File: src/rtl/inst_sequencer.sv
// rtl/inst_sequencer.sv - loads a program into instruction memory, then steps through it.
// The datapath stream is consumed directly from memory read data; this block only steers addresses.
module inst_sequencer #(
    parameter int          INST_W       = 32,
    parameter int          ADDR_W       = 10,
    parameter logic [3:0]  HALT_OPCODE  = 4'hF,
    parameter int          DRAIN_CYCLES = 4
) (
    input  logic              clk,
    input  logic              reset,
    input  logic              host_valid,
    output logic              host_ready,
    input  logic [INST_W-1:0] host_data,
    input  logic              host_last,
    input  logic              start,
    input  logic              abort,
    input  logic              stall,
    input  logic [INST_W-1:0] inst_data,
    output logic [ADDR_W-1:0] inst_addr,
    output logic [ADDR_W-1:0] inst_write_addr,
    output logic [INST_W-1:0] inst_write_data,
    output logic              inst_write_enable,
    output logic              exec_valid,
    output logic              busy,
    output logic              done,
    output logic              aborted,
    output logic [ADDR_W:0]   prog_len,
    output logic              load_error
);

    typedef enum logic [2:0] {
        S_IDLE,
        S_LOAD,
        S_RUN,
        S_DRAIN,
        S_DONE
    } state_t;

    localparam logic [ADDR_W-1:0] ONE_A      = 1;
    localparam logic [ADDR_W:0]   ONE_L      = 1;
    localparam logic [ADDR_W-1:0] WPTR_MAX   = '1;
    localparam logic [3:0]        DRAIN_LAST = 4'(DRAIN_CYCLES - 1);

    state_t            state_q, state_d;
    logic [ADDR_W-1:0] pc_q, pc_d;
    logic [ADDR_W-1:0] wptr_q, wptr_d;
    logic [ADDR_W:0]   prog_len_q, prog_len_d;
    logic              load_error_q, load_error_d;
    logic              aborted_q, aborted_d;
    logic [3:0]        drain_q, drain_d;

    logic       is_halt;
    logic       in_range;
    logic       last_pc;
    logic       issue;
    logic       unused_inst_bits;

    assign is_halt          = (inst_data[INST_W-1 -: 4] == HALT_OPCODE);
    assign in_range         = ({1'b0, pc_q} < prog_len_q);
    assign last_pc          = (({1'b0, pc_q} + ONE_L) == prog_len_q);
    assign unused_inst_bits = ^inst_data[INST_W-5:0];

    assign host_ready = (state_q == S_IDLE) || (state_q == S_LOAD);
    assign busy       = (state_q != S_IDLE);
    assign aborted    = aborted_q;
    assign prog_len   = prog_len_q;
    assign load_error = load_error_q;

    always_comb begin
        state_d           = state_q;
        pc_d              = pc_q;
        wptr_d            = wptr_q;
        prog_len_d        = prog_len_q;
        load_error_d      = load_error_q;
        drain_d           = drain_q;
        aborted_d         = 1'b0;
        inst_write_enable = 1'b0;
        inst_write_addr   = wptr_q;
        inst_write_data   = host_data;
        inst_addr         = '0;
        issue             = 1'b0;
        exec_valid        = 1'b0;
        done              = 1'b0;

        // Abort outranks every other request, but is meaningless while idle.
        if (abort && (state_q != S_IDLE)) begin
            state_d   = S_IDLE;
            aborted_d = 1'b1;
            if (state_q == S_LOAD) begin
                prog_len_d = '0;
            end
        end else begin
            unique case (state_q)
                S_IDLE: begin
                    if (host_valid) begin
                        inst_write_enable = 1'b1;
                        inst_write_addr   = '0;
                        wptr_d            = ONE_A;
                        load_error_d      = 1'b0;
                        if (host_last) begin
                            prog_len_d = ONE_L;
                        end else begin
                            state_d = S_LOAD;
                        end
                    end else if (start && (prog_len_q != '0)) begin
                        state_d = S_RUN;
                        pc_d    = '0;
                    end
                end
                S_LOAD: begin
                    if (host_valid) begin
                        inst_write_enable = 1'b1;
                        wptr_d            = wptr_q + ONE_A;
                        if (host_last) begin
                            prog_len_d = {1'b0, wptr_q} + ONE_L;
                            state_d    = S_IDLE;
                        end else if (wptr_q == WPTR_MAX) begin
                            prog_len_d   = {1'b0, wptr_q} + ONE_L;
                            load_error_d = 1'b1;
                            state_d      = S_IDLE;
                        end
                    end
                end
                S_RUN: begin
                    // Address one ahead on consume so the next word lands as pc advances.
                    inst_addr  = pc_q;
                    issue      = in_range && !is_halt;
                    exec_valid = issue;
                    if (issue && !stall) begin
                        pc_d      = pc_q + ONE_A;
                        inst_addr = pc_q + ONE_A;
                        if (last_pc) begin
                            state_d = S_DRAIN;
                            drain_d = '0;
                        end
                    end else if (is_halt && !stall) begin
                        state_d = S_DRAIN;
                        drain_d = '0;
                    end
                end
                S_DRAIN: begin
                    if (drain_q == DRAIN_LAST) begin
                        state_d = S_DONE;
                    end else begin
                        drain_d = drain_q + 4'd1;
                    end
                end
                S_DONE: begin
                    done    = 1'b1;
                    state_d = S_IDLE;
                end
                default: begin
                    state_d = S_IDLE;
                end
            endcase
        end
    end

    always_ff @(posedge clk or posedge reset) begin
        if (reset) begin
            state_q      <= S_IDLE;
            pc_q         <= '0;
            wptr_q       <= '0;
            prog_len_q   <= '0;
            load_error_q <= 1'b0;
            aborted_q    <= 1'b0;
            drain_q      <= '0;
        end else begin
            state_q      <= state_d;
            pc_q         <= pc_d;
            wptr_q       <= wptr_d;
            prog_len_q   <= prog_len_d;
            load_error_q <= load_error_d;
            aborted_q    <= aborted_d;
            drain_q      <= drain_d;
        end
    end

endmodule
File: config.mk
export PLATFORM = asap7
export DESIGN_NAME = inst_sequencer
export DESIGN_NICKNAME = d
export VERILOG_FILES = /design/src/rtl/inst_sequencer.sv
export SDC_FILE = /design/constraint.sdc
export NUM_CORES = 1
export LEC_CHECK = 0
export ABC_AREA = 1
export BUFFER_PORTS_ARGS = -buffer_cell BUFx2_ASAP7_75t_R
export CAP_MARGIN = 15
export CORE_ASPECT_RATIO = 1.2
export CORE_UTILIZATION = 48
export CORNER = BC
export CTS_CLUSTER_SIZE = 10
export DETAILED_ROUTE_END_ITERATION = 10
export PLACE_DENSITY = 0.8
export SLEW_MARGIN = 40
export SYNTH_ARGS = -nofsm -noshare
export SYNTH_HDL_FRONTEND = slang
export SYNTH_SLANG_ARGS = --single-unit
export TNS_END_PERCENT = 100
File: constraint.sdc
# times in ps, capacitances in fF
create_clock -name clk -period 275 [get_ports clk]
set_input_delay 55 -clock clk [delete_from_list [all_inputs] [get_ports clk]]
set_output_delay 55 -clock clk [all_outputs]
set_load 3 [all_outputs]
Word level (Yosys, flattened, before mapping):

Cells that the tools add are included.

* flip-flop bits (word level): 40
* output and inout port bits: 70

* add/sub/neg operators: 5
* bitwise gates (word level): 1
* order comparisons: 1
* muxes and demuxes: 50
* equal/unequal tests: 27
* reductions and logical operators: 21

Operator list (number)
* two-way mux 10 bit: 10
* two-way mux 11 bit: 7
* case mux 10 bit (2 select lines): 2
* two-way mux 3 bit: 11
* adder 10 x 1 -> 11 bit, second input constant: 2
* case mux 11 bit (2 select lines): 1
* adder 10 x 1 -> 10 bit, second input constant: 2
* two-way mux 4 bit: 4
* two-way mux 1 bit: 12
* != test 2 bit, second input constant: 6
* case mux 3 bit (4 select lines): 1
* AND reduction 6 bit: 2
* == test 11 bit: 1
* < comparator 10 x 11 -> 1 bit: 1
* nonzero test 11 bit: 1
* == test 10 bit, second input constant: 1
* != test 3 x 2 -> 1 bit, second input constant: 3
* != test 3 bit, second input constant: 3
* != test 4 x 2 -> 1 bit, second input constant: 2
* != test 4 bit, second input constant: 2
* case mux 4 bit (2 select lines): 1
* AND reduction 4 bit: 2
* AND reduction 7 bit: 1
* == test 3 x 2 -> 1 bit, second input constant: 2
* other kinds (17): 25

Depth between registers and ports, before layout:

Gate-level depths: netlist of the first run.

* word-level depth: 7
* depth in mapped cells: 13
* depth with buffers taken out: 12

Least setup slack after synthesis of the first run:

No wires, ideal clock.

* kind: register to output
* from: register pc_q[7]
* to: output inst_addr[7]
* buffers on the path: 1
* data required time: 220.0 ps
* slack: -12.7 ps
* arrival time: 232.7 ps
* stages on the path, launching flop included: 12
* cells stage by stage: DFFASRHQNx1 INVx3 NAND2x1 MAJx2 OA21x2 INVx1 AOI21x1 NAND2x2 BUFx6f OAI21x1 AO21x1 NOR2x1

* word-level cells in the longest chain between the ends: 6
* elaborated cells on any way between the ends: 7
* those cells by class: 1 x add/sub; 1 x order compare; 3 x mux; 2 x reduce/logical

RTL lines
* start: declaration: line 45 `logic [ADDR_W-1:0] pc_q, pc_d;`
* start signal: assignment: line 170 `pc_q <= pc_d;`
* < comparator 10 x 11 -> 1 bit: line 59 `assign in_range = ({1'b0, pc_q} < prog_len_q);`
* logical AND 1 bit: line 127 `issue = in_range && !is_halt;`
* logical AND 1 bit: line 129 `if (issue && !stall) begin`
* two-way mux 10 bit *: line 129
* two-way mux 10 bit *: line 93 `unique case (state_q)`
* two-way mux 10 bit *: line 86 `if (abort && (state_q != S_IDLE)) begin`
* end: declaration: line 19 `output logic [ADDR_W-1:0] inst_addr,`

Every way passes the cells marked *; elsewhere a longest branch is shown, timed or not.

Worst setup path after layout of the first run:

* from: register pc_q[6]
* to: output inst_addr[5]

* word-level cells in the longest chain between the ends: 6

RTL lines (line)
* < comparator 10 x 11 -> 1 bit: 59
* logical AND 1 bit: 127
* logical AND 1 bit: 129
* two-way mux 10 bit: 129
* two-way mux 10 bit: 93
* two-way mux 10 bit: 86

Every way passes these cells.

==> results of run 1 <==
-- state kept, by name (all words and copies together), names as in the netlist --
register,flops
aborted,1
drain_q,4
load_error,1
pc_q,10
prog_len,11
state_q,3
wptr_q,10
-- metrics by stage --
stage / setup slack [ps] / TNS, ps
finish: -52.6 / -488
global route: -60.5 / -586
floorplan: -12.2 / -51.6
global placement: -6.10 / -35.1
CTS: -53.6 / -514
detailed placement: -6.43 / -41.7
-- routing by layer --
metal	routed length [um]	vias up	GRT usage
M1	-	1543	-
M2	361	2127	0.168
M6	3	0	0.00363
M4	87	92	0.0217
M3	597	202	0.200
M7	0	-	0
M5	41	16	0.0241
-- cell families after synthesis --
| logic type | share of synthesized area |
|---|---|
| and+or+nand+nor | 0.319 |
| other | 0.000811 |
| DFF | 0.281 |
| buffers and inverters | 0.133 |
| adders and majority gates | 0.00730 |
| AOI/OAI and AO/OA | 0.187 |
| xor gates and xnor gates | 0.0719 |
-- cells in the final DEF (no fill, tap or decap), types with 9 or more instances in the layout --
| master | netlist | final |
|---|---|---|
| AND3x1 | 20 | 20 |
| AO21x1 | 19 | 19 |
| AOI21x1 | 22 | 22 |
| BUFx2 | 42 | 39 |
| BUFx3 | 1 | 67 |
| BUFx6f | 6 | 9 |
| DFFASRHQNx1 | 40 | 40 |
| INVx1 | 56 | 55 |
| NAND2x1 | 30 | 29 |
| NAND3x1 | 14 | 14 |
| NOR2x1 | 63 | 62 |
| OAI21x1 | 22 | 22 |
| TIEHIx1 | 1 | 40 |
| XOR2x2 | 19 | 19 |
-- where the power goes --
| part | internal, mW | total [mW] | switching, mW | leakage, nW |
|---|---|---|---|---|
| clock network | 0.0537 | 0.137 | 0.0837 | 0.571 |
| registers | 0.241 | 0.302 | 0.0611 | 4.24 |
| logic | 0.551 | 1.23 | 0.679 | 33.9 |
| total | 0.846 | 1.67 | 0.824 | 38.7 |
-- worst max-delay path, stage by stage (launching register included) --
cell	delay, ps
DFFASRHQNx1	50
XNOR2x2	31
NAND3x1	15
AOI21x1	9
AO21x1	17
AOI21x1	15
NAND2x2	14
BUFx6f	18
AND2x2	16
OAI21x1	12
NOR2x1	9
BUFx3	18
-- layout make-up --
class | instances | area [um^2]
clock buffers | 6 | 0.583
clock inverters | 2 | 0.190
fillers | 551 | 44.0
inverters | 65 | 3.05
multi-input cells | 283 | 31.8
flip-flops and latches | 40 | 15.2
well taps | 84 | 2.45
tie cells | 40 | 1.75
repair buffers | 114 | 9.94
-- path summary, 6_finish.rpt --
path	depth (start not counted)	slack, ps	start	end
setup / recovery	11	-53	pc_q[6]	inst_addr[5]
hold / removal	3	34	reset	state_q[1]
setup reg to reg	11	16	wptr_q[2]	prog_len[5]
hold reg to reg	2	50	load_error	load_error
max in group asynchronous	3	214	reset	pc_q[2]
min in group clk	2	36	host_valid	wptr_q[9]
-- repair_timing --
action                                  CTS  global route
setup buffers                             4            10
gates resized for setup                  19             5
endpoints found under the setup margin   21            21
gates cloned                              1             1
pin swaps                                10             6
==> summary.txt, run 1 <==
Status
  – Status: finished with violations
  – Violated checks: setup timing

STA
  – Hold Slack: 34.1 ps
  – PnR worst setup slack: -52.6 ps
  – Final clock skew: 3.92 ps
  – Period utilization: 1.19
  – Final hold vios: 0
  – RSZ-0062 raised after global routing: true
  – Slew @ Worst Pin: 95.1 ps
  – Slew HR: 0.703
  – Fmax: 3050 MHz
  – Final setup vio count: 11
  – Period minus WS final: 328 ps
  – Max-slew violation count: 0

Clocking
  – CTS Root Buffer Type: BUFx4
  – CTS sink cnt: 40
  – Post-CTS Hold Buffers: 0
  – Later-pin clock latency in the skew report: 45 ps
  – CTS Buffer Depth: 2
  – Num CTS Buffers: 5
  – CTS tree: done
  – Clock transition at path regs: 22 ps
  – CTS H-tree lvls: 2

Floorplan
  – Initial Utilization: 0.495
  – Die height: 13.6 um
  – DIE AREA: 159 um^2
  – Die extent in x: 11.7 um
  – IO Pins: 141
  – Core Rows: 42
  – Core Box Area: 109 um^2

Route
  – Detailed-route wire length: 1.09 mm
  – Via density: 6.28
  – Initial DRC count: 54
  – Routed wire length per instance: 1.72 um
  – First-pass DRT Iterations: 4
  – Post-route ant nets: 0
  – Residual DRC: 0
  – DR vias: 3980

Run
  – Max-cap violations: 0

Logic synthesis
  – Most frequent cell after synthesis: NOR2x1
  – Yosys top cell area share: 0.281
  – Top_reg_cell synth: DFFASRHQNx1
  – Flops & latches, synth: 40
  – Cell Area, Synth: 53.9 um^2
  – Fraction of registers with async set/reset: 1.00
  – Sequential area share after synthesis: 0.281
  – Cell variety after synth: 39
  – Post-Synthesis Cells: 439
  – Area contributors post-synth: DFFASRHQNx1, NOR2x1, BUFx2
  – Syn avg cell area: 0.123 um^2
  – Synth top cells by count: NOR2x1, INVx1, BUFx2
  – Synth warn: 1
  – Cell taking the most area after synthesis: DFFASRHQNx1

Cells and area
  – Fin cells: 634
  – Ant. Diodes: 0
  – Final Net Count: 620
  – Fraction of layout cells with a size suffix above 1: 0.367
  – Final Core Density: 0.596
  – Area delta synth->final: 20.5%
  – Final instance area: 65.0 um^2

Global routing
  – Vias in the first global route: 3819
  – Largest net degree at the start of global routing: 41
  – First-pass GRT wire length: 1.76 mm
  – GRT Total Usage: 0.0865
  – Gr ovfl total: 0

Critical path
  – Startpoint types: flop
  – CP Capture Type: output pin
  – WP data arrival: 273 ps
  – CP max FO: 5
  – Setup CP Type: flop to output pin
  – WP data required: 220 ps

Hold path
  – Hold/Removal Path Class: input port to asynchronous set/reset pin

Power and ir drop
  – Pwr Total: 1.67 mW
  – Static leakage: 38.7 nW
  – Maximum VDD drop: 8.50 mV
  – PD cells: 25700 nW/um^2

Place
  – Hpwl dp: 844 um
  – Final GP Congestion: 0.563
  – Placed Area: 62.1 um^2
  – I/O Buffers: 48
  – Dpl cells: 610
(Power assumes the default switching activity.)
==> inputs of run 2 (changes only) <==
PLACE_DENSITY = 0.79   (was 0.8)
==> run 2 against run 1 <==
Compared with the run above: critical path depth is the same; highest routed layer unchanged; via count fell by 3.8%; the flow still finishes with violations (setup timing); clock skew shrank 0.38 ps; global-route usage is 0.37 points lower; sequential share of layout area grew 0.14 points; worst hold slack improved by 2.1 ps.
==> summary.txt, run 2 (synthesis gave the netlist of run 1 again) <==
STA
  – Slew HR: 0.717 (+0.0138)
  – Max-slew violation count: 0 (unchanged)
  – Period minus WS final: 328 ps (+0.846 ps)
  – Fmax: 3050 MHz (-0.26%)
  – Slew @ Worst Pin: 90.7 ps (-4.42 ps)
  – RSZ-0062 raised after global routing: true
  – Setup TNS: -513 ps (-24.9 ps)
  – Hold Slack: 36.2 ps (+2.06 ps)
  – Final clock skew: 3.54 ps (-0.380 ps)
  – Final setup vio count: 11 (unchanged)
  – Final hold vios: 0 (unchanged)
  – PnR worst setup slack: -53.4 ps (-0.846 ps)
  – Period utilization: 1.19 (+0.00308)

Cells and area
  – Area of the multi-input gates: 31.8 um^2 (-0.18%)
  – Fraction of layout cells with a size suffix above 1: 0.361 (-0.00647)
  – Area delta synth->final: 19.7%
  – Final Net Count: 616 (-0.65%)
  – Fillcell total: 558 (+1.3%)
  – Final instance area: 64.6 um^2 (-0.61%)
  – Storage cell area: 15.2 um^2 (unchanged)
  – Ant. Diodes: 0 (unchanged)
  – Fin cells: 630 (-0.63%)
  – Max reg flops: 11 (unchanged)
  – Most frequent cells in the layout: NOR2x1, BUFx3, INVx1

Power and ir drop
  – PD cells: 25900 nW/um^2 (+0.60%)
  – Maximum VDD drop: 8.67 mV (+1.9%)
  – Static leakage: 38.0 nW (-1.8%)
  – Pwr Total: 1.67 mW (about the same)

Critical path
  – Setup CP Type: flop to output pin
  – Critical Path Sink: inst_addr[0]
  – WP data required: 220 ps (about the same)
  – Worst r2r src: pc_q[5]
  – R2R Path End: drain_q[2]
  – CP max FO: 5 (unchanged)
  – Startpoint types: flop
  – WP data arrival: 273 ps (about the same)
  – CP Capture Type: output pin
  – R2R Setup Slk: 10 ps (-6 ps)
  – Crit path from: pc_q[5]
  – Worst reg2reg path depth: 12 (+1)

Global routing
  – Vias in the first global route: 3739 (-2.1%)
  – Gr ovfl total: 0 (unchanged)
  – GRT Total Usage: 0.0828 (-0.00366)
  – Largest net degree at the start of global routing: 41 (unchanged)
  – First-pass GRT wire length: 1.70 mm (-3.0%)

Route
  – Post-route ant nets: 0 (unchanged)
  – Residual DRC: 0 (unchanged)
  – First-pass DRT Iterations: 4 (unchanged)
  – Via density: 6.08 (-3.2%)
  – Initial DRC count: 76 (+41%)
  – Detailed-route wire length: 1.04 mm (-4.9%)
  – DR vias: 3830 (-3.8%)
  – Routed wire length per instance: 1.65 um (-4.3%)

Place
  – Final GP Congestion: 0.573 (+1.8%)
  – Dpl cells: 610 (unchanged)
  – I/O Buffers: 48 (unchanged)
  – Placed Area: 62.1 um^2 (unchanged)
  – Hpwl dp: 857 um (+1.5%)

Status
  – Violated checks: setup timing
  – Status: finished with violations

Run
  – Max-cap violations: 0 (unchanged)

Clocking
  – CTS Root Buffer Type: BUFx4
  – CTS H-tree lvls: 2 (unchanged)
  – Clock transition at path regs: 21 ps (about the same)
  – Later-pin clock latency in the skew report: 44 ps (about the same)
  – CTS Buffer Depth: 2 (unchanged)
  – CTS sink cnt: 40 (unchanged)
  – Num CTS Buffers: 5 (unchanged)
  – CTS tree: done

Hold path
  – Hold/Removal Path Class: input port to flop

Floorplan
  – DIE AREA: 159 um^2 (unchanged)
  – Die extent in x: 11.7 um (unchanged)
  – Die height: 13.6 um (unchanged)
  – IO Pins: 141 (unchanged)
  – Core Box Area: 109 um^2 (unchanged)
  – Initial Utilization: 0.495 (unchanged)
  – Core Rows: 42 (unchanged)
run 2: cell count changes in the layout (fill, tap and decap cells not counted):
cell / previous run / this run
BUFx3: 67 / 62
BUFx6f: 9 / 7
BUFx12: 0 / 1
BUFx2: 39 / 40
BUFx4f: 0 / 1
INVx3: 2 / 3
INVx5: 1 / 0
NAND2x1: 29 / 30
NAND2x2: 8 / 7
run 2: through the flow:
stage,worst slack [ps],utilization
after floorplan,-12.2,-
after global placement,-6.29,0.570
after detailed placement,-6.56,0.570
after CTS,-52.5,0.586
after global routing,-61.1,0.592
final,-53.4,0.592
run 2: area by class of cell:
| cell class | instances | area share |
|---|---|---|
| Timing Repair Buffer | 110 | 0.147 |
| Inverter | 65 | 0.0472 |
| Clock inverter | 2 | 0.00248 |
| Multi-Input combinational cell | 283 | 0.492 |
| Tap cell | 84 | 0.0379 |
| Tie cell | 40 | 0.0271 |
| Sequential cell | 40 | 0.235 |
| Clock buffer | 6 | 0.0115 |
run 2: timing repair:
action,CTS,global route
hold buffers,0,0
setup endpoints to repair,21,21
cloned,1,0
pin swaps,2,4
gates resized for setup,15,2
setup buffers,4,7
run 2: critical path: stages (launching register included):
cell	delay (ps)
DFFASRHQNx1	58
INVx4	9
NAND2x2	10
MAJx2	19
OAI21x1	8
AO21x1	19
AOI21x1	15
NAND2x2	14
BUFx3	19
XOR2x2	24
AND2x4	14
BUFx2	16
run 2: worst min path at each step:
| stage | from | to | slack [ps] | cells past startpoint |
|---|---|---|---|---|
| after detailed placement | load_error | load_error | 50 | 2 |
| after CTS | host_valid | wptr_q[4] | 36 | 2 |
| after global placement | load_error | load_error | 50 | 2 |
| final | host_valid | wptr_q[4] | 36 | 2 |
| after floorplan | drain_q[3] | drain_q[3] | 48 | 3 |
| after global routing | host_valid | wptr_q[6] | 35 | 2 |
run 2: routing by layer:
metal,share of wire,GRT usage,vias to the layer above,wire length (um)
M7,0,0,-,0
M6,0.0019,0.00202,0,2
M5,0.039,0.0236,10,41
M4,0.076,0.0174,91,79
M3,0.54,0.190,180,564
M2,0.34,0.166,2013,351
M1,-,-,1536,-
run 2: where the power goes:
group / switching (mW) / internal (mW) / leakage (nW)
Combinational: 0.670 / 0.542 / 33.0
Sequential: 0.0622 / 0.241 / 4.24
Clock: 0.0819 / 0.0724 / 0.723
Total: 0.814 / 0.856 / 38.0
==> inputs of run 3 (changes only) <==
CTS_CLUSTER_SIZE = default   (was 10)
RECOVER_POWER = 50   (was default)
==> run 3 against run 2 <==
Compared with the run above: the run still ends with setup timing unresolved; worst hold slack unchanged; clock power about the same; fmax unchanged; cell count unchanged; combinational power about the same; sequential power about the same.
==> summary.txt, run 3 (synthesis gave the netlist of run 1 again) <==
Critical path
  – CP Capture Type: output pin
  – Setup CP Type: flop to output pin
  – CP peak stage delay: 58 ps (about the same)
  – Startpoint types: flop
  – WP data arrival: 273 ps (about the same)
  – Worst r2r src: pc_q[5]
  – R2R Path End: drain_q[2]
  – CP max-delay cell: DFFASRHQNx1
  – WP data required: 220 ps (about the same)
  – Cell mode on critical path: NAND2x2
  – CP Cell Sequence: INVx4 > NAND2x2 > MAJx2 > OAI21x1 > AO21x1 > AOI21x1 > NAND2x2 > BUFx3 > XOR2x2 > AND2x4 > BUFx2
  – R2R Setup Slk: 10 ps (about the same)
  – CP max FO: 5 (unchanged)
  – Worst reg2reg path depth: 12 (unchanged)

Global routing
  – First-pass GRT wire length: 1.70 mm (unchanged)
  – Largest net degree at the start of global routing: 41 (unchanged)
  – Gr ovfl total: 0 (unchanged)
  – GRT Total Usage: 0.0828 (unchanged)
  – Vias in the first global route: 3739 (unchanged)

Clocking
  – CTS tree: done
  – Num CTS Buffers: 5 (unchanged)
  – CTS Root Buffer Type: BUFx4
  – CTS H-tree lvls: 2 (unchanged)
  – Clock transition at path regs: 21 ps (about the same)
  – Later-pin clock latency in the skew report: 44 ps (about the same)
  – CTS sink cnt: 40 (unchanged)
  – CTS Buffer Depth: 2 (unchanged)

STA
  – Fmax: 3050 MHz (unchanged)
  – Period utilization: 1.19 (unchanged)
  – Slew HR: 0.597 (-0.119)
  – Setup TNS: -513 ps (unchanged)
  – Period minus WS final: 328 ps (unchanged)
  – Final hold vios: 0 (unchanged)
  – Final clock skew: 3.54 ps (-0.000140 ps)
  – PnR worst setup slack: -53.4 ps (unchanged)
  – Slew @ Worst Pin: 129 ps (+38.2 ps)
  – Final setup vio count: 11 (unchanged)
  – RSZ-0062 raised after global routing: true
  – Hold Slack: 36.2 ps (unchanged)
  – Max-slew violation count: 0 (unchanged)

Place
  – I/O Buffers: 48 (unchanged)
  – Hpwl dp: 857 um (unchanged)
  – Final GP Congestion: 0.573 (unchanged)
  – Placed Area: 62.1 um^2 (unchanged)

Cells and area
  – Fraction of layout cells with a size suffix above 1: 0.361 (unchanged)
  – Final Core Density: 0.592 (about the same)
  – Area delta synth->final: 19.7% (about the same)
  – Final Net Count: 616 (unchanged)
  – Ant. Diodes: 0 (unchanged)
  – Final instance area: 64.5 um^2 (about the same)
  – Most common cell after layout, fill and taps aside: NOR2x1
  – Max reg flops: 11 (unchanged)
  – Most frequent cells in the layout: NOR2x1, BUFx3, INVx1, BUFx2

Route
  – DR vias: 3830 (unchanged)
  – First-pass DRT Iterations: 4 (unchanged)
  – Via density: 6.08 (unchanged)
  – Residual DRC: 0 (unchanged)
  – Routed wire length per instance: 1.65 um (unchanged)
  – Initial DRC count: 76 (unchanged)
  – Post-route ant nets: 0 (unchanged)
  – Detailed-route wire length: 1.04 mm (unchanged)

Run
  – Max-cap violations: 0 (unchanged)

Floorplan
  – Core Rows: 42 (unchanged)
  – Die extent in x: 11.7 um (unchanged)
  – IO Pins: 141 (unchanged)
  – Die height: 13.6 um (unchanged)
  – Core Box Area: 109 um^2 (unchanged)
  – DIE AREA: 159 um^2 (unchanged)
  – Initial Utilization: 0.495 (unchanged)

Status
  – Status: finished with violations
  – Violated checks: setup timing

Hold path
  – Worst Hold Endpoint: wptr_q[4]
  – Hold/Removal Path Class: input port to flop
  – Hold path depth: 2 (unchanged)
  – Hold_sp: host_valid

Power and ir drop
  – Maximum VDD drop: 8.67 mV (about the same)
  – PD cells: 25900 nW/um^2 (about the same)
  – Static leakage: 38.0 nW (about the same)
-- run 3: cell types whose count changed in the layout (fill, tap and decap cells not counted) --
cell,delta
BUFx3,-1
BUFx2,+1
-- run 3: power breakdown --
part	switching, mW	internal, mW	total, mW
clock	0.0819	0.0724	0.154
sequential	0.0622	0.241	0.303
combinational	0.670	0.542	1.21
total	0.814	0.856	1.67
-- run 3: metrics by stage --
step	setup WS, ps	std cells	total power [mW]
after floorplan	-12.2	478	1.26
after global placement	-6.29	610	1.44
after detailed placement	-6.56	610	1.46
after CTS	-52.5	623	1.64
after global routing	-61.1	630	1.73
final	-53.4	630	1.67
-- run 3: how the worst max path moves through the flow --
stage | startpoint | endpoint | slack [ps] | depth (start not counted)
4_1_cts | pc_q[5] | inst_addr[0] | -53 | 11
5_1_grt | pc_q[5] | inst_addr[5] | -61 | 12
6_report | pc_q[5] | inst_addr[0] | -53 | 11
3_5_place_dp | inst_data[31] | inst_addr[2] | -7 | 12
3_3_place_gp | inst_data[31] | inst_addr[1] | -6 | 12
2_1_floorplan | pc_q[7] | inst_addr[7] | -12 | 11
-- run 3: layout make-up --
cell class	count	area [um^2]
clock buffer	6	0.744
clock inverter	2	0.160
fill	559	44.5
inverter	65	3.05
multi-input combinational	283	31.8
sequential	40	15.2
tap	84	2.45
tie	40	1.75
timing repair buffer	110	9.46
-- run 3: repair_timing --
| action | CTS | global route |
|---|---|---|
| gates cloned | 1 | 0 |
| pin swaps | 2 | 4 |
| setup endpoints to repair | 21 | 21 |
| gates resized for setup | 15 | 2 |
| setup buffers | 4 | 7 |
| hold buffers | 0 | 0 |
-- run 3: per-layer routing --
| layer | global-route usage | up-vias | wire length [um] |
|---|---|---|---|
| M1 | - | 1536 | - |
| M2 | 0.166 | 2013 | 351 |
| M3 | 0.190 | 180 | 564 |
| M4 | 0.0174 | 91 | 79 |
| M5 | 0.0236 | 10 | 41 |
| M6 | 0.00202 | 0 | 2 |
| M7 | 0 | - | 0 |
-- run 3: critical path: cells and delay by family (launching register included) --
kind | cells | cell delay [ps]
AOI/OAI and AO/OA | 3 | 42
and+or+nand+nor | 3 | 37
xor gates and xnor gates | 1 | 24
adders and majority gates | 1 | 19
buffers and inverters | 3 | 45
DFF | 1 | 58
